**config.mk**
```make
export PLATFORM = ihp-sg13g2
export DESIGN_NAME = mux8_rr_arbiter
export DESIGN_NICKNAME = d
export VERILOG_FILES = /design/src/rtl/mux8_rr_arbiter.sv
export SDC_FILE = /design/constraint.sdc
export NUM_CORES = 1
export LEC_CHECK = 0
export BUFFER_PORTS_ARGS = -buffer_cell sg13g2_buf_1
export CORE_MARGIN = 20
export CORE_UTILIZATION = 36
export CTS_CLUSTER_SIZE = 8
export DETAILED_ROUTE_END_ITERATION = 12
export PLACE_DENSITY = 0.64
export SETUP_SLACK_MARGIN = 0.05
export SLEW_MARGIN = 40
export SYNTH_ARGS = -nofsm -noshare
export SYNTH_HDL_FRONTEND = slang
export SYNTH_SLANG_ARGS = --single-unit
```
**constraint.sdc**
```tcl
create_clock -name clk -period 5.25 [get_ports clk]
set_clock_uncertainty 0.2 [all_clocks]
set_input_delay 0.2625 -clock clk [delete_from_list [all_inputs] [get_ports clk]]
set_output_delay 0.2625 -clock clk [all_outputs]
set_load 0.01 [all_outputs]
```
**src/rtl/mux8_rr_arbiter.sv**
```systemverilog
// mux8_rr_arbiter: round-robin owner of an 8:1 mux select with hold-limit preemption
module mux8_rr_arbiter #(
    parameter int HOLD_MAX = 4
) (
    input  logic       clk,
    input  logic       rst,
    input  logic [7:0] req,
    output logic [7:0] gnt,
    output logic [2:0] sel,
    output logic       busy
);
    typedef enum logic {IDLE, GRANT} state_t;
    localparam logic [7:0] HMAX = 8'(HOLD_MAX);
    state_t state_q, state_d;
    logic [7:0] gnt_q, gnt_d, hold_q, hold_d;
    logic [2:0] sel_q, sel_d, ptr_q, ptr_d;
    logic busy_q, busy_d;
    logic [7:0] others, rot;
    logic [15:0] dbl;
    logic [2:0] start, idx, win;
    logic found, own, take;
    always_comb begin
        others = req & ~gnt_q;
        start = ptr_q + 3'd1;
        dbl = {others, others} >> start;
        rot = dbl[7:0];
        idx = 3'd0;
        for (int i = 7; i >= 0; i--) idx = rot[i] ? 3'(i) : idx;
        win = idx + start;
        found = |others;
        own = |(req & gnt_q);
        take = found && (!own || hold_q == HMAX);
    end
    // ptr always tracks the owner, so one search from ptr+1 serves IDLE, release and preempt
    always_comb begin
        state_d = state_q;
        gnt_d = gnt_q;
        sel_d = sel_q;
        ptr_d = ptr_q;
        hold_d = hold_q;
        busy_d = busy_q;
        if (take) begin
            state_d = GRANT;
            gnt_d = 8'd1 << win;
            sel_d = win;
            ptr_d = win;
            hold_d = 8'd1;
            busy_d = 1'b1;
        end else if (!own) begin
            state_d = IDLE;
            gnt_d = 8'd0;
            busy_d = 1'b0;
        end else begin
            hold_d = hold_q < HMAX ? hold_q + 8'd1 : hold_q;
        end
    end
    always_ff @(posedge clk) begin
        if (rst) begin
            state_q <= IDLE;
            gnt_q <= 8'd0;
            sel_q <= 3'd0;
            ptr_q <= 3'd7;
            hold_q <= 8'd0;
            busy_q <= 1'b0;
        end else begin
            state_q <= state_d;
            gnt_q <= gnt_d;
            sel_q <= sel_d;
            ptr_q <= ptr_d;
            hold_q <= hold_d;
            busy_q <= busy_d;
        end
    end
    assign gnt = gnt_q;
    assign sel = sel_q;
    assign busy = busy_q;
endmodule

```
**ihp-sg13g2_excerpts/config.mk**
```make
# Excerpt of ihp-sg13g2/config.mk
# The design's config.mk overrides what is set with ?=.
export DONT_USE_CELLS += \
sg13g2_lgcp_1 \
sg13g2_sighold \
sg13g2_slgcp_1 \
sg13g2_dfrbp_2
export IO_PLACER_V ?= Metal2
export IO_PLACER_H ?= Metal3
export CORE_MARGIN ?= 17.5
export PLACE_DENSITY ?= 0.65
export MIN_ROUTING_LAYER    ?= Metal2
export MAX_ROUTING_LAYER    ?= Metal5
```
**ihp-sg13g2_excerpts/tech.lef**
```lef
# Excerpt of ihp-sg13g2/lef/sg13g2_tech.lef
LAYER Metal2
  TYPE ROUTING ;
  DIRECTION VERTICAL ;
  PITCH 0.48 ;
  WIDTH 0.20 ;
END Metal2
LAYER Metal3
  TYPE ROUTING ;
  DIRECTION HORIZONTAL ;
  PITCH 0.42 ;
  WIDTH 0.20 ;
END Metal3
LAYER Metal4
  TYPE ROUTING ;
  DIRECTION VERTICAL ;
  PITCH 0.48 ;
  WIDTH 0.20 ;
END Metal4
LAYER Metal5
  TYPE ROUTING ;
  DIRECTION HORIZONTAL ;
  PITCH 0.42 ;
  WIDTH 0.20 ;
END Metal5
# Excerpt of ihp-sg13g2/lef/sg13g2_stdcell.lef
SITE CoreSite
  CLASS CORE ;
  SIZE 0.48 BY 3.78 ;
END CoreSite
```
**ihp-sg13g2_excerpts/setRC.tcl**
```tcl
# Excerpt of ihp-sg13g2/setRC.tcl
# Resistance in kohm and capacitance in pF, per um of wire. Final timing uses extracted values instead.
set_layer_rc -layer Metal2 -resistance 2.53519E-03 -capacitance 1.69121E-04
set_layer_rc -layer Metal3 -resistance 1.54329E-03 -capacitance 1.82832E-04
set_layer_rc -layer Metal4 -resistance 6.31424E-04 -capacitance 1.66454E-04
set_layer_rc -layer Metal5 -resistance 6.84051E-04 -capacitance 8.57431E-05
set_wire_rc -signal -resistance 2.07259E-03 -capacitance 1.73072E-04
set_wire_rc -clock -resistance 2.48603E-03 -capacitance 1.44812E-04
```
**ihp-sg13g2_excerpts/cells.lib**
```liberty
/* Excerpt of the cell library that the flow read, with its values unchanged. It holds, for a
   selection of cell families, the type with the most instances after synthesis (run 1). Some cells
   of the worst setup path after synthesis (run 1) are included. Some of that path's arcs have their
   delay table, with only the index points near the path's slews and loads. Where several tables fit
   an arc's edges, the slowest sets its delay; tables that set no delay on this path are left out.
   Everything else is left out. */
/* ihp-sg13g2/lib/sg13g2_stdcell_typ_1p20V_25C.lib */
library (sg13g2_stdcell_typ_1p20V_25C) {
  delay_model : table_lookup;
  capacitive_load_unit (1,pf);
  leakage_power_unit : "1pW";
  time_unit : "1ns";
  voltage_unit : "1V";
  input_threshold_pct_fall : 50;
  input_threshold_pct_rise : 50;
  nom_temperature : 25;
  nom_voltage : 1.2;
  output_threshold_pct_fall : 50;
  output_threshold_pct_rise : 50;
  slew_lower_threshold_pct_fall : 20;
  slew_lower_threshold_pct_rise : 20;
  slew_upper_threshold_pct_fall : 80;
  slew_upper_threshold_pct_rise : 80;
  operating_conditions (sg13g2_stdcell_typ_1p20V_25C) {
    process : 1;
    temperature : 25;
    voltage : 1.2;
  }
  lu_table_template (TIMING_DELAY_7x7ds1) {
    variable_1 : input_net_transition;
    variable_2 : total_output_net_capacitance;
  }
  cell (sg13g2_dfrbpq_1) {
    area : 48.9888;
    cell_leakage_power : 510.516;
    pin (Q) {
      direction : "output";
      function : "IQ";
    }
    pin (CLK) {
      direction : "input";
      capacitance : 0.00276968;
    }
    pin (D) {
      direction : "input";
      capacitance : 0.00141962;
    }
    pin (RESET_B) {
      direction : "input";
      capacitance : 0.00508666;
    }
    ff (IQ,IQN) {
      clear : "RESET_B'";
      clocked_on : "CLK";
      next_state : "D";
    }
  }
  cell (sg13g2_mux2_1) {
    area : 18.144;
    cell_leakage_power : 246.339;
    pin (X) {
      direction : "output";
      function : "(!S*A0)+(S*A1)";
    }
    pin (A0) {
      direction : "input";
      capacitance : 0.00278055;
    }
    pin (A1) {
      direction : "input";
      capacitance : 0.00288461;
    }
    pin (S) {
      direction : "input";
      capacitance : 0.00505031;
    }
  }
  cell (sg13g2_mux4_1) {
    area : 38.1024;
    pin (X) {
      direction : "output";
      function : "(A0*(!S0*!S1))+(A1*(S0*!S1))+(A2*(!S0*S1))+(A3*(S0*S1))";
      timing () {
        related_pin : "S0";
        timing_sense : negative_unate;
        timing_type : combinational;
        when : "(A2 * !A3 * S1)";
        cell_fall (TIMING_DELAY_7x7ds1) {
          index_1 ("0.0186, 0.0966, 0.174");
          index_2 ("0.001, 0.0234, 0.039");
          values ( \
            "0.194835, 0.275779, 0.316005", \
            "0.234428, 0.315231, 0.355565", \
            "0.259685, 0.3404, 0.380296" \
          );
        }
      }
    }
    pin (A0) {
      direction : "input";
      capacitance : 0.0027824;
    }
    pin (A1) {
      direction : "input";
      capacitance : 0.00275974;
    }
    pin (A2) {
      direction : "input";
      capacitance : 0.00278105;
    }
    pin (A3) {
      direction : "input";
      capacitance : 0.00284281;
    }
    pin (S0) {
      direction : "input";
      capacitance : 0.00824878;
    }
    pin (S1) {
      direction : "input";
      capacitance : 0.00501805;
    }
  }
  cell (sg13g2_nand2_2) {
    area : 10.8864;
    pin (Y) {
      direction : "output";
      function : "!(A*B)";
      timing () {
        related_pin : "A";
        timing_sense : negative_unate;
        timing_type : combinational;
        cell_fall (TIMING_DELAY_7x7ds1) {
          index_1 ("0.0186, 0.0966");
          index_2 ("0.001, 0.0468");
          values ( \
            "0.027759, 0.128487", \
            "0.0486642, 0.169885" \
          );
        }
      }
    }
    pin (A) {
      direction : "input";
      capacitance : 0.00559162;
    }
    pin (B) {
      direction : "input";
      capacitance : 0.00571313;
    }
  }
  cell (sg13g2_nor2_1) {
    area : 7.2576;
    pin (Y) {
      direction : "output";
      function : "!(A+B)";
      timing () {
        related_pin : "A";
        timing_sense : negative_unate;
        timing_type : combinational;
        cell_rise (TIMING_DELAY_7x7ds1) {
          index_1 ("0.0186, 0.0966");
          index_2 ("0.001, 0.0234");
          values ( \
            "0.0419479, 0.172917", \
            "0.0656106, 0.20404" \
          );
        }
      }
    }
    pin (A) {
      direction : "input";
      capacitance : 0.00304068;
    }
    pin (B) {
      direction : "input";
      capacitance : 0.00291906;
    }
  }
  cell (sg13g2_nor2b_1) {
    area : 9.072;
    cell_leakage_power : 130.258;
    pin (Y) {
      direction : "output";
      function : "!(A+!B_N)";
    }
    pin (A) {
      direction : "input";
      capacitance : 0.00292348;
    }
    pin (B_N) {
      direction : "input";
      capacitance : 0.00226593;
    }
  }
  cell (sg13g2_o21ai_1) {
    area : 9.072;
    cell_leakage_power : 126.64;
    pin (Y) {
      direction : "output";
      function : "!((A1+A2)*B1)";
      timing () {
        related_pin : "B1";
        timing_sense : negative_unate;
        timing_type : combinational;
        when : "(!A1 * A2)";
        cell_fall (TIMING_DELAY_7x7ds1) {
          index_1 ("0.0186, 0.0966, 0.174");
          index_2 ("0.001, 0.0234");
          values ( \
            "0.0305325, 0.125421", \
            "0.0513187, 0.164905", \
            "0.0623565, 0.198658" \
          );
        }
      }
    }
    pin (A1) {
      direction : "input";
      capacitance : 0.00337155;
    }
    pin (A2) {
      direction : "input";
      capacitance : 0.0033406;
    }
    pin (B1) {
      direction : "input";
      capacitance : 0.00320963;
    }
  }
}
```
* Cells and area after synthesis (run 1), for the excerpt's cell types
Cells by type:
- dfrbpq_1 | number 23, total area 1126.7 µm²
- o21ai_1 | number 17, total area 154.2 µm²
- mux2_1 | number 12, total area 217.7 µm²
- nor2b_1 | number 12, total area 108.9 µm²
- nor2_1 | number 11, total area 79.8 µm²
- mux4_1 | number 8, total area 304.8 µm²
- nand2_2 | number 1, total area 10.9 µm²
- types not in the excerpt (20) | number 89, total area 903.2 µm²
- all cells | number 173, total area 2906.3 µm²

* Slew, load and delay along the worst setup path after synthesis (run 1)
OpenSTA, ideal clock, no wires.
Start of the path: path kind reg2reg, clock arrival at the launching flip-flop 0.0000 ns
Arcs:
- dfrbpq_1 | pins CLK->Q, edge in and out rise->rise, input transition 0.0000 ns, fanout 5, load 0.0210 pF, cell delay 0.2056 ns
- nand2_2 | pins A->Y, edge in and out rise->fall, input transition 0.0941 ns, fanout 1, load 0.0050 pF, cell delay 0.0587 ns
- xor2_1 | pins B->X, edge in and out fall->rise, input transition 0.0416 ns, fanout 4, load 0.0287 pF, cell delay 0.2235 ns
- buf_8 | pins A->X, edge in and out rise->rise, input transition 0.2623 ns, fanout 10, load 0.0515 pF, cell delay 0.1598 ns
- mux4_1 | pins S0->X, edge in and out rise->fall, input transition 0.0487 ns, fanout 2, load 0.0059 pF, cell delay 0.2277 ns
- nor2_1 | pins A->Y, edge in and out fall->rise, input transition 0.0482 ns, fanout 2, load 0.0054 pF, cell delay 0.0772 ns
- nor2b_1 | pins B_N->Y, edge in and out rise->rise, input transition 0.0696 ns, fanout 1, load 0.0033 pF, cell delay 0.1073 ns
- o21ai_1 | pins B1->Y, edge in and out rise->fall, input transition 0.0519 ns, fanout 1, load 0.0050 pF, cell delay 0.0580 ns
- xor2_1 | pins B->X, edge in and out fall->rise, input transition 0.0520 ns, fanout 3, load 0.0149 pF, cell delay 0.1458 ns
- xnor2_1 | pins A->Y, edge in and out rise->rise, input transition 0.1510 ns, fanout 6, load 0.0201 pF, cell delay 0.2169 ns
- a22oi_1 | pins A2->Y, edge in and out rise->fall, input transition 0.1994 ns, fanout 1, load 0.0014 pF, cell delay 0.1062 ns
End of the path: arrival time 1.5865 ns, required time 4.9183 ns, slack 3.3317 ns

==> results of run 1 <==
==> critical path: stages (launching register included) <==
cell and delay [ps]:
dfrbpq_1 270, nand2_2 80, xor2_1 330, buf_1 270, mux4_1 210, nor2_1 110
inv_1 50, o21ai_1 140, xor2_1 220, xnor2_1 330, a22oi_1 150
==> state kept, by name, indices dropped and copies added, names as in the netlist <==
name / flops
gnt: 8
hold_q: 8
ptr_q: 3
sel: 3
busy: 1
==> kinds of logic after synthesis <==
| group | Yosys count | synth area share |
|---|---|---|
| xor+xnor | 10 | 0.0499 |
| flops | 23 | 0.388 |
| simple gates | 69 | 0.214 |
| buf+inv | 13 | 0.0425 |
| mux | 20 | 0.180 |
| compound gates | 37 | 0.123 |
| other cells | 1 | 0.00250 |
==> area by class of cell <==
class	count	area [µm²]
clock buffers	5	72.6
clock inverters	1	5.44
fillers	490	4490
inverters	7	38.1
multi-input cells	136	1650
flip-flops and latches	23	1130
tie cells	23	167
repair buffers	28	212
==> worst max-delay path by stage <==
stage                           to  slack [ps]  cells past startpoint
final                     ptr_q[2]        2750                     10
after CTS                 ptr_q[2]        2770                     10
after floorplan           ptr_q[2]        3330                     10
after global placement    ptr_q[2]        2820                     10
after detailed placement  ptr_q[2]        2800                     10
after global routing        gnt[7]        2600                     10
==> where the power goes <==
| group | switching [mW] | internal (mW) |
|---|---|---|
| Sequential | 0.0180 | 0.290 |
| Clock | 0.0367 | 0.0357 |
| Combinational | 0.281 | 0.249 |
| Total | 0.336 | 0.574 |
==> stage by stage <==
stage / power, mW / utilization / cells / cell area, µm² / hold slack (ps)
2_1_floorplan: 0.755 / - / 195 / 3070 / 52.2
3_3_place_gp: 0.835 / 0.409 / 216 / 3180 / 64.0
3_5_place_dp: 0.837 / 0.409 / 216 / 3180 / 65.3
4_1_cts: 0.915 / 0.421 / 223 / 3270 / 79.1
5_1_grt: 0.970 / 0.421 / 223 / 3270 / 82.9
6_report: 0.910 / 0.421 / 223 / 3270 / 75.2
==> routing by layer <==
layer   up-vias  GRT usage
Metal3       14     0.0669
Metal1      721          -
Metal5        -          0
Metal2      612      0.106
Metal4        0          0
==> synthesized netlist by cell type (all sizes together), types with 2 or more instances <==
cell | instances | area share
o21ai | 17 | 0.053
nor2b | 12 | 0.037
a21o | 2 | 0.0087
mux2 | 12 | 0.075
inv | 7 | 0.013
buf | 6 | 0.029
xnor2 | 6 | 0.030
nand3 | 2 | 0.0062
a22oi | 9 | 0.034
nand2 | 12 | 0.031
or4 | 3 | 0.015
nor3 | 4 | 0.012
mux4 | 8 | 0.10
nand2b | 11 | 0.034
a21oi | 9 | 0.028
nand3b | 3 | 0.013
xor2 | 4 | 0.020
nor4 | 3 | 0.011
dfrbpq | 23 | 0.39
nor2 | 11 | 0.027
and2 | 7 | 0.022
==> timing repair <==
item | CTS | global route
setup endpoints to repair | 0 | 0
hold buffers | 1 | 0
hold endpoints to repair | 1 | 0
==> results.sh, run 1 <==
export IMPL_outcome="finished, final reports clean"
export IMPL_drt_iter0_drc=59
export IMPL_clk_latency_ps=190
export IMPL_drive_gt1_frac=0.0269
export IMPL_slew_headroom=0.810
export IMPL_wl_metal2_um=2870
export IMPL_rsz0062_at_grt="no"
export IMPL_mostFrequentLayoutCells="buf_1 (27), dfrbpq_1 (23), tiehi (23), o21ai_1 (17)"
export IMPL_cts_resized=0
export IMPL_yosys_warnings=1
export IMPL_worstPathMaxFanout=8
export IMPL_required_ps=5110
export IMPL_die_area_um2=16900
export IMPL_row_count=23
export IMPL_io_buffers=21
export IMPL_fmax_mhz=400
export IMPL_synth_cell_types=27
export IMPL_antenna_found_initial=0
export IMPL_crit_start="ptr_q[1]"
export IMPL_fin_tns_setup_ps=0
export IMPL_initial_core_util=0.374
export IMPL_core_area_um2=7760
export IMPL_area_growth_pct=12.5
export IMPL_viasPerCell=6.04
export IMPL_clk_pin_slew_worst_paths_ps=50
export IMPL_p_leak_nw=292
export IMPL_maxCapViolations=0
export IMPL_regToRegSetupSlack_ps=2750
export IMPL_diodes=0
export IMPL_ant_nets=0
export IMPL_dieWidth_um=130
export IMPL_final_hold_violation_count=0
export IMPL_worst_slack_ps=2750
export IMPL_netlist_area_um2=2910
export IMPL_tritoncts="built"
export IMPL_fin_crit_ps=2500
export IMPL_rr_worst_depth=10
export IMPL_min_to="hold_q[4]"
export IMPL_metal3_length_um=2190
export IMPL_post_dp_hpwl_um=4230
export IMPL_peakVddDrop_uv=4760
export IMPL_hold_path_depth=1
export IMPL_rr_startpoint="ptr_q[1]"
export IMPL_synth_avg_cell_area_um2=16.8
export IMPL_routed_wl_um=5110
export IMPL_highest_layer="Metal4"
export IMPL_grt_pass1_vias=1359
export IMPL_h_tree_depth=2
export IMPL_die_height_um=130
export IMPL_critPathCaptureType="register"
export IMPL_drv_slew=0
export IMPL_num_nets_final=234
export IMPL_setup_viol=0
export IMPL_tap_cell_count=0
export IMPL_ys_seq_elements=23
export IMPL_io_pin_count=22
export IMPL_criticalPathCategory="reg -> reg"
export IMPL_grt_max_degree=9
export IMPL_ys_flop_type="dfrbpq_1"
export IMPL_clockBufferDepth=2
export IMPL_power_density_nw_per_um2=278
export IMPL_route_vias_total=1347
export IMPL_hp_start="hold_q[4]"
export IMPL_routabilityCongestion=0.493
export IMPL_tightestPinTransition_ps=478
export IMPL_wl_per_cell_um=22.9
export IMPL_cp_arrival_ps=2360
export IMPL_wl_metal4_um=45
export IMPL_synthCells=173
export IMPL_min_period_over_period=0.476
export IMPL_grt_pass1_wl_um=8160
export IMPL_drv_fanout=0
export IMPL_ys_seq_area_frac=0.388
export IMPL_final_common_cell="buf_1"
export IMPL_r2r_end="ptr_q[2]"
export IMPL_overflow=0
export IMPL_cts_buffers_inserted=5
export IMPL_dp_worst_setup_slack_ps=2800
export IMPL_grtUsageTotal=0.0420
export IMPL_drc_errors=0
export IMPL_first_pass_iters=4
export IMPL_start_kind="register"
export IMPL_postCtsSetupBuffers=0
export IMPL_hp_class="reg -> reg"
export IMPL_cts_root_buf="buf_4"
export IMPL_cts_sinks=23
No activity file was read; power rests on OpenSTA's default activity.
==> inputs of run 2 (changes only) <==
--- a/config.mk
+++ b/config.mk
@@ -5,6 +5,7 @@
 export SDC_FILE = /design/constraint.sdc
 export NUM_CORES = 1
 export LEC_CHECK = 0
+export ABC_AREA = 1
 export BUFFER_PORTS_ARGS = -buffer_cell sg13g2_buf_1
 export CORE_MARGIN = 20
 export CORE_UTILIZATION = 36
==> constraint.sdc (replaced) <==
create_clock -name clk -period 2.4 [get_ports clk]
set_clock_uncertainty 0.2 [all_clocks]
set_input_delay 0.12 -clock clk [delete_from_list [all_inputs] [get_ports clk]]
set_output_delay 0.12 -clock clk [all_outputs]
set_load 0.01 [all_outputs]
==> run 2 against run 1 <==
Effect of this change:
- register-to-register slack worse by 2500 ps
- sequential share of layout area is 1.8 points lower
- non-clock buffer count is 4 higher
- maximum frequency is 18% higher
- global-route usage is 0.48 points higher
- routed wire length is 8.9% higher
- via count is 19% higher
- critical path depth is 6 higher
- area after synthesis is 3.6% higher
- design area is 5.6% higher
- largest cell class unchanged
- highest routed layer unchanged
==> results.sh, run 2 <==
export IMPL_fmax_mhz=473
export IMPL_die_height_um=131
export IMPL_wl_metal2_um=2860
export IMPL_metal3_length_um=2530
export IMPL_h_tree_depth=2
export IMPL_netlist_area_um2=3010
export IMPL_start_kind="register"
export IMPL_drv_slew=0
export IMPL_first_pass_iters=4
export IMPL_nFillCells=506
export IMPL_route_vias_total=1606
export IMPL_dp_worst_setup_slack_ps=225
export IMPL_tap_cell_count=0
export IMPL_clk_latency_ps=190
export IMPL_num_nets_final=308
export IMPL_dp_cells=289
export IMPL_ys_seq_area_frac=0.374
export IMPL_multi_input_area_um2=1680
export IMPL_grt_pass1_vias=1618
export IMPL_post_dp_hpwl_um=4670
export IMPL_cts_root_buf="buf_4"
export IMPL_drive_gt1_frac=0.135
export IMPL_tritoncts="built"
export IMPL_final_common_cell="nand2_1"
export IMPL_setup_viol=0
export IMPL_drv_fanout=0
export IMPL_highest_layer="Metal4"
export IMPL_grt_pass1_wl_um=9320
export IMPL_wl_per_cell_um=18.7
export IMPL_synth_avg_cell_area_um2=12.5
export IMPL_outcome="finished, final reports clean"
export IMPL_worst_slack_ps=287
export IMPL_yosys_warnings=1
export IMPL_synth_top_area_share=0.374
export IMPL_critPathCaptureType="register"
export IMPL_criticalPathCategory="reg -> reg"
export IMPL_ys_seq_elements=23
export IMPL_dieWidth_um=131
export IMPL_antenna_found_initial=0
export IMPL_clockBufferDepth=2
export IMPL_die_area_um2=17300
export IMPL_drc_errors=0
export IMPL_yosysMostFrequentCell="nand2_1"
export IMPL_cp_arrival_ps=1980
export IMPL_clk_pin_slew_worst_paths_ps=40
export IMPL_io_pin_count=22
export IMPL_final_cells=297
export IMPL_routed_wl_um=5560
export IMPL_utilization=0.436
export IMPL_drt_iter0_drc=81
export IMPL_maxCapViolations=0
export IMPL_hp_class="reg -> reg"
export IMPL_worstPathMaxFanout=8
export IMPL_grt_max_degree=9
export IMPL_slew_headroom=0.877
export IMPL_io_buffers=21
export IMPL_core_area_um2=7930
export IMPL_netlist_top_cells_area="dfrbpq_1 (37%), nand2_1 (16%), nand3_1 (7.8%)"
export IMPL_row_count=23
export IMPL_synth_cell_types=27
export IMPL_rsz0062_at_grt="no"
export IMPL_cts_buffers_inserted=5
export IMPL_area_growth_pct=14.8
export IMPL_grtUsageTotal=0.0469
export IMPL_final_hold_violation_count=0
export IMPL_yosysTopAreaCell="dfrbpq_1"
export IMPL_fin_crit_ps=2110
export IMPL_synth_common_cells="nand2_1 (67), nand3_1 (26), inv_1 (25), dfrbpq_1 (23), nand2_2 (18)"
export IMPL_fin_tns_setup_ps=0
export IMPL_overflow=0
export IMPL_wl_metal4_um=175
export IMPL_tightestPinTransition_ps=308
export IMPL_viasPerCell=5.41
export IMPL_mostFrequentLayoutCells="nand2_1 (67), buf_1 (30), inv_1 (26), nand3_1 (26), tiehi (23)"
export IMPL_routabilityCongestion=0.500
export IMPL_synthCells=240
export IMPL_ys_flop_type="dfrbpq_1"
export IMPL_min_period_over_period=0.880
export IMPL_diodes=0
export IMPL_regArea_um2=1130
export IMPL_required_ps=2260
export IMPL_cts_sinks=23
export IMPL_ant_nets=0
export IMPL_initial_core_util=0.380
## run 2: cell count changes in the layout (fill, tap and decap cells not counted), sizes merged, moves of 12 or more
| cell | change |
|---|---|
| nand2 | +73 |
| nand3 | +24 |
| inv | +21 |
| a21oi | +14 |
| o21ai | -14 |
| mux2 | -12 |
## run 2: kinds of logic after synthesis
kind of cell,Yosys count,share of synthesized area
AOI/OAI and AO/OA,29,0.107
xor gates and xnor gates,6,0.0289
buffers and inverters,31,0.0663
DFF,23,0.374
other,1,0.00241
and+or+nand+nor,150,0.421
## run 2: per-layer routing
metal   vias to the layer above  global-route usage
Metal5                        -                   0
Metal4                        0                   0
Metal3                       33              0.0772
Metal2                      691               0.115
Metal1                      882                   -
## run 2: final cells by class
type / instances / share of cell area
repair buffers: 32 / 0.0704
clock inverters: 1 / 0.00158
inverters: 28 / 0.0467
tie cells: 23 / 0.0483
multi-input cells: 185 / 0.485
flip-flops and latches: 23 / 0.327
clock buffers: 5 / 0.0210
## run 2: path summary, 6_finish.rpt
check	startpoint	end	slack, ps	cells after the start
worst min-delay path	hold_q[7]	hold_q[7]	80	1
worst max register to register	ptr_q[0]	gnt[7]	290	16
worst min register to register	hold_q[7]	hold_q[7]	80	1
worst max-delay path	ptr_q[0]	gnt[7]	290	16
## run 2: through the flow
| stage | hold WS [ps] | area, µm² |
|---|---|---|
| 6_report | 78.9 | 3450 |
| 5_1_grt | 87.6 | 3450 |
| 4_1_cts | 81.9 | 3440 |
| 2_1_floorplan | 56.5 | 3170 |
| 3_3_place_gp | 66.5 | 3350 |
| 3_5_place_dp | 69.5 | 3350 |
## run 2: critical path: stages (launching register included)
cell	delay, ps
dfrbpq_2	230
xnor2_1	120
buf_2	100
inv_4	30
buf_1	150
nand3_1	140
and3_1	110
a21oi_2	80
and2_2	140
nand3_1	100
nand2_2	70
nand3_1	170
nand2_2	80
nand2_2	50
nand2_2	70
nand2_1	80
a21oi_2	60
## run 2: timing repair
| item | CTS | global route |
|---|---|---|
| hold buffers | 1 | 0 |
| setup buffers | 0 | 1 |
| endpoints found under the setup margin | 0 | 10 |
| hold endpoints to repair | 2 | 0 |
| gates resized for setup | 0 | 1 |
Power of run 2 is left out: the tool's default activity adds up to more than one toggle a clock period on the data nets, which glitch-free logic cannot reach.
==> inputs of run 3 (changes only) <==
==> constraint.sdc (replaced) <==
create_clock -name clk -period 2.4 [get_ports clk]
set_clock_uncertainty 0.2 [all_clocks]
set_input_delay 0.72 -clock clk [delete_from_list [all_inputs] [get_ports clk]]
set_output_delay 0.72 -clock clk [all_outputs]
set_load 0.01 [all_outputs]
==> run 3 against run 2 <==
Effect of this change:
- critical path depth decreased by 1
- sequential share of layout area shrank 1.6 points
- design area up 4.9%
- utilization rose by 2.2 points
- critical endpoint is now gnt[3]
- non-clock buffer count up 17
- count of clock-buffer cells in the layout did not move
- hold slack improved by 1.2 ps
- maximum frequency down 4.6%
- first-iteration DRC count down 54%
- via count up 1.7%
- final cell count is 5.7% higher
==> results.sh, run 3 (synthesized netlist as in run 2, its figures left out) <==
export IMPL_row_count=23
export IMPL_mostFrequentLayoutCells="nand2_1 (63), buf_1 (47), inv_1 (26), nand3_1 (26)"
export IMPL_start_kind="input port"
export IMPL_io_pin_count=22
export IMPL_h_tree_depth=2
export IMPL_rr_worst_depth=13
export IMPL_worstPathMaxFanout=4
export IMPL_viasPerCell=5.20
export IMPL_post_dp_hpwl_um=4600
export IMPL_drt_iter0_drc=37
export IMPL_holdBufCountCts=0
export IMPL_cts_sinks=23
export IMPL_final_common_cell="nand2_1"
export IMPL_rsz0062_at_grt="no"
export IMPL_num_nets_final=325
export IMPL_hold_slack_ps=80.1
export IMPL_drc_errors=0
export IMPL_hold_path_depth=1
export IMPL_hp_class="reg -> reg"
export IMPL_r2r_end="gnt[3]"
export IMPL_cts_buffers_inserted=5
export IMPL_cp_arrival_ps=2080
export IMPL_initial_core_util=0.380
export IMPL_regToRegSetupSlack_ps=230
export IMPL_overflow=0
export IMPL_grtUsageTotal=0.0460
export IMPL_min_to="hold_q[5]"
export IMPL_metal3_length_um=2560
export IMPL_fmax_mhz=452
export IMPL_min_period_over_period=0.923
export IMPL_tritoncts="built"
export IMPL_diodes=0
export IMPL_drv_fanout=0
export IMPL_first_pass_iters=4
export IMPL_routed_wl_um=5570
export IMPL_wl_metal2_um=2980
export IMPL_hp_start="hold_q[5]"
export IMPL_routabilityCongestion=0.498
export IMPL_grt_max_degree=9
export IMPL_io_buffers=21
export IMPL_die_height_um=131
export IMPL_maxCapViolations=0
export IMPL_final_cells=314
export IMPL_final_hold_violation_count=0
export IMPL_criticalPathCategory="in -> reg"
export IMPL_tap_cell_count=0
export IMPL_setup_viol=0
export IMPL_dp_cells=302
export IMPL_fin_crit_ps=2210
export IMPL_rr_startpoint="ptr_q[0]"
export IMPL_die_area_um2=17300
export IMPL_cts_root_buf="buf_4"
export IMPL_wl_per_cell_um=17.7
export IMPL_grt_pass1_wl_um=9230
export IMPL_antenna_found_initial=0
export IMPL_nFillCells=510
export IMPL_clk_latency_ps=190
export IMPL_grt_pass1_vias=1669
export IMPL_ant_nets=0
export IMPL_drv_slew=0
export IMPL_tightestPinTransition_ps=317
export IMPL_route_vias_total=1633
export IMPL_critPathCaptureType="register"
export IMPL_wl_metal4_um=26
export IMPL_core_area_um2=7930
export IMPL_highest_layer="Metal4"
export IMPL_drive_gt1_frac=0.166
export IMPL_clockBufferDepth=2
export IMPL_required_ps=2260
export IMPL_dieWidth_um=131
export IMPL_area_growth_pct=20.4
export IMPL_slew_headroom=0.873
export IMPL_clk_pin_slew_worst_paths_ps=40
export IMPL_outcome="finished, final reports clean"
[run 3: cell count changes in the layout (fill, tap and decap cells not counted)]
cell,previous run,this run
nor3_2,0,2
dfrbpq_1,22,23
buf_1,30,47
nor2_1,14,8
nand2_2,18,22
buf_4,5,6
nor3_1,4,2
nor2_2,3,9
dlygate4sd3_1,1,0
dfrbpq_2,1,0
nand2_1,67,63
[run 3: worst max-delay path, stage by stage]
cell and delay [ps]:
buf_1 60, inv_1 40, nor2_2 40, nand2_1 50
nand3_1 120, and3_1 110, a21oi_2 90, and2_2 140
nand3_1 100, xnor2_1 150, inv_1 90, nand3_1 130
nand2_2 80, nand2_1 70, a21oi_1 70
[run 3: cell type report]
type                            count  area (µm²)  share of cell area
Sequential cell                    23        1130               0.311
Multi-Input combinational cell    185        1730               0.476
Clock buffer                        5        72.6              0.0200
Inverter                           28         161              0.0445
Tie cell                           23         167              0.0460
Timing Repair Buffer               49         365               0.101
Clock inverter                      1        5.44             0.00150
[run 3: what timing repair did]
| item | CTS | global route |
|---|---|---|
| resized for setup | 0 | 12 |
| setup endpoints to repair | 0 | 12 |
| setup buffers | 0 | 6 |
[run 3: per-stage QoR]
stage	utilization	instance area (µm²)	setup WS [ps]	TNS [ps]
after floorplan	-	3170	203	0
after detailed placement	0.435	3450	-82.5	-447
after global routing	0.457	3630	26.3	0
final	0.457	3630	186	0
after CTS	0.444	3520	109	0
after global placement	0.435	3450	-85.5	-374
[run 3: how the worst max path moves through the flow]
stage | startpoint | to | cells after the start
2_1_floorplan | req[6] | gnt[7] | 17
3_3_place_gp | req[6] | gnt[0] | 21
3_5_place_dp | req[6] | gnt[4] | 21
4_1_cts | req[6] | gnt[4] | 21
5_1_grt | req[4] | gnt[3] | 19
6_report | req[3] | gnt[3] | 15
[run 3: per-layer routing]
metal   global-route usage  vias up
Metal1                   -      914
Metal3              0.0774        5
Metal2               0.110      714
Metal5                   0        -
Metal4                   0        0
Power of run 3 is left out for the same reason.
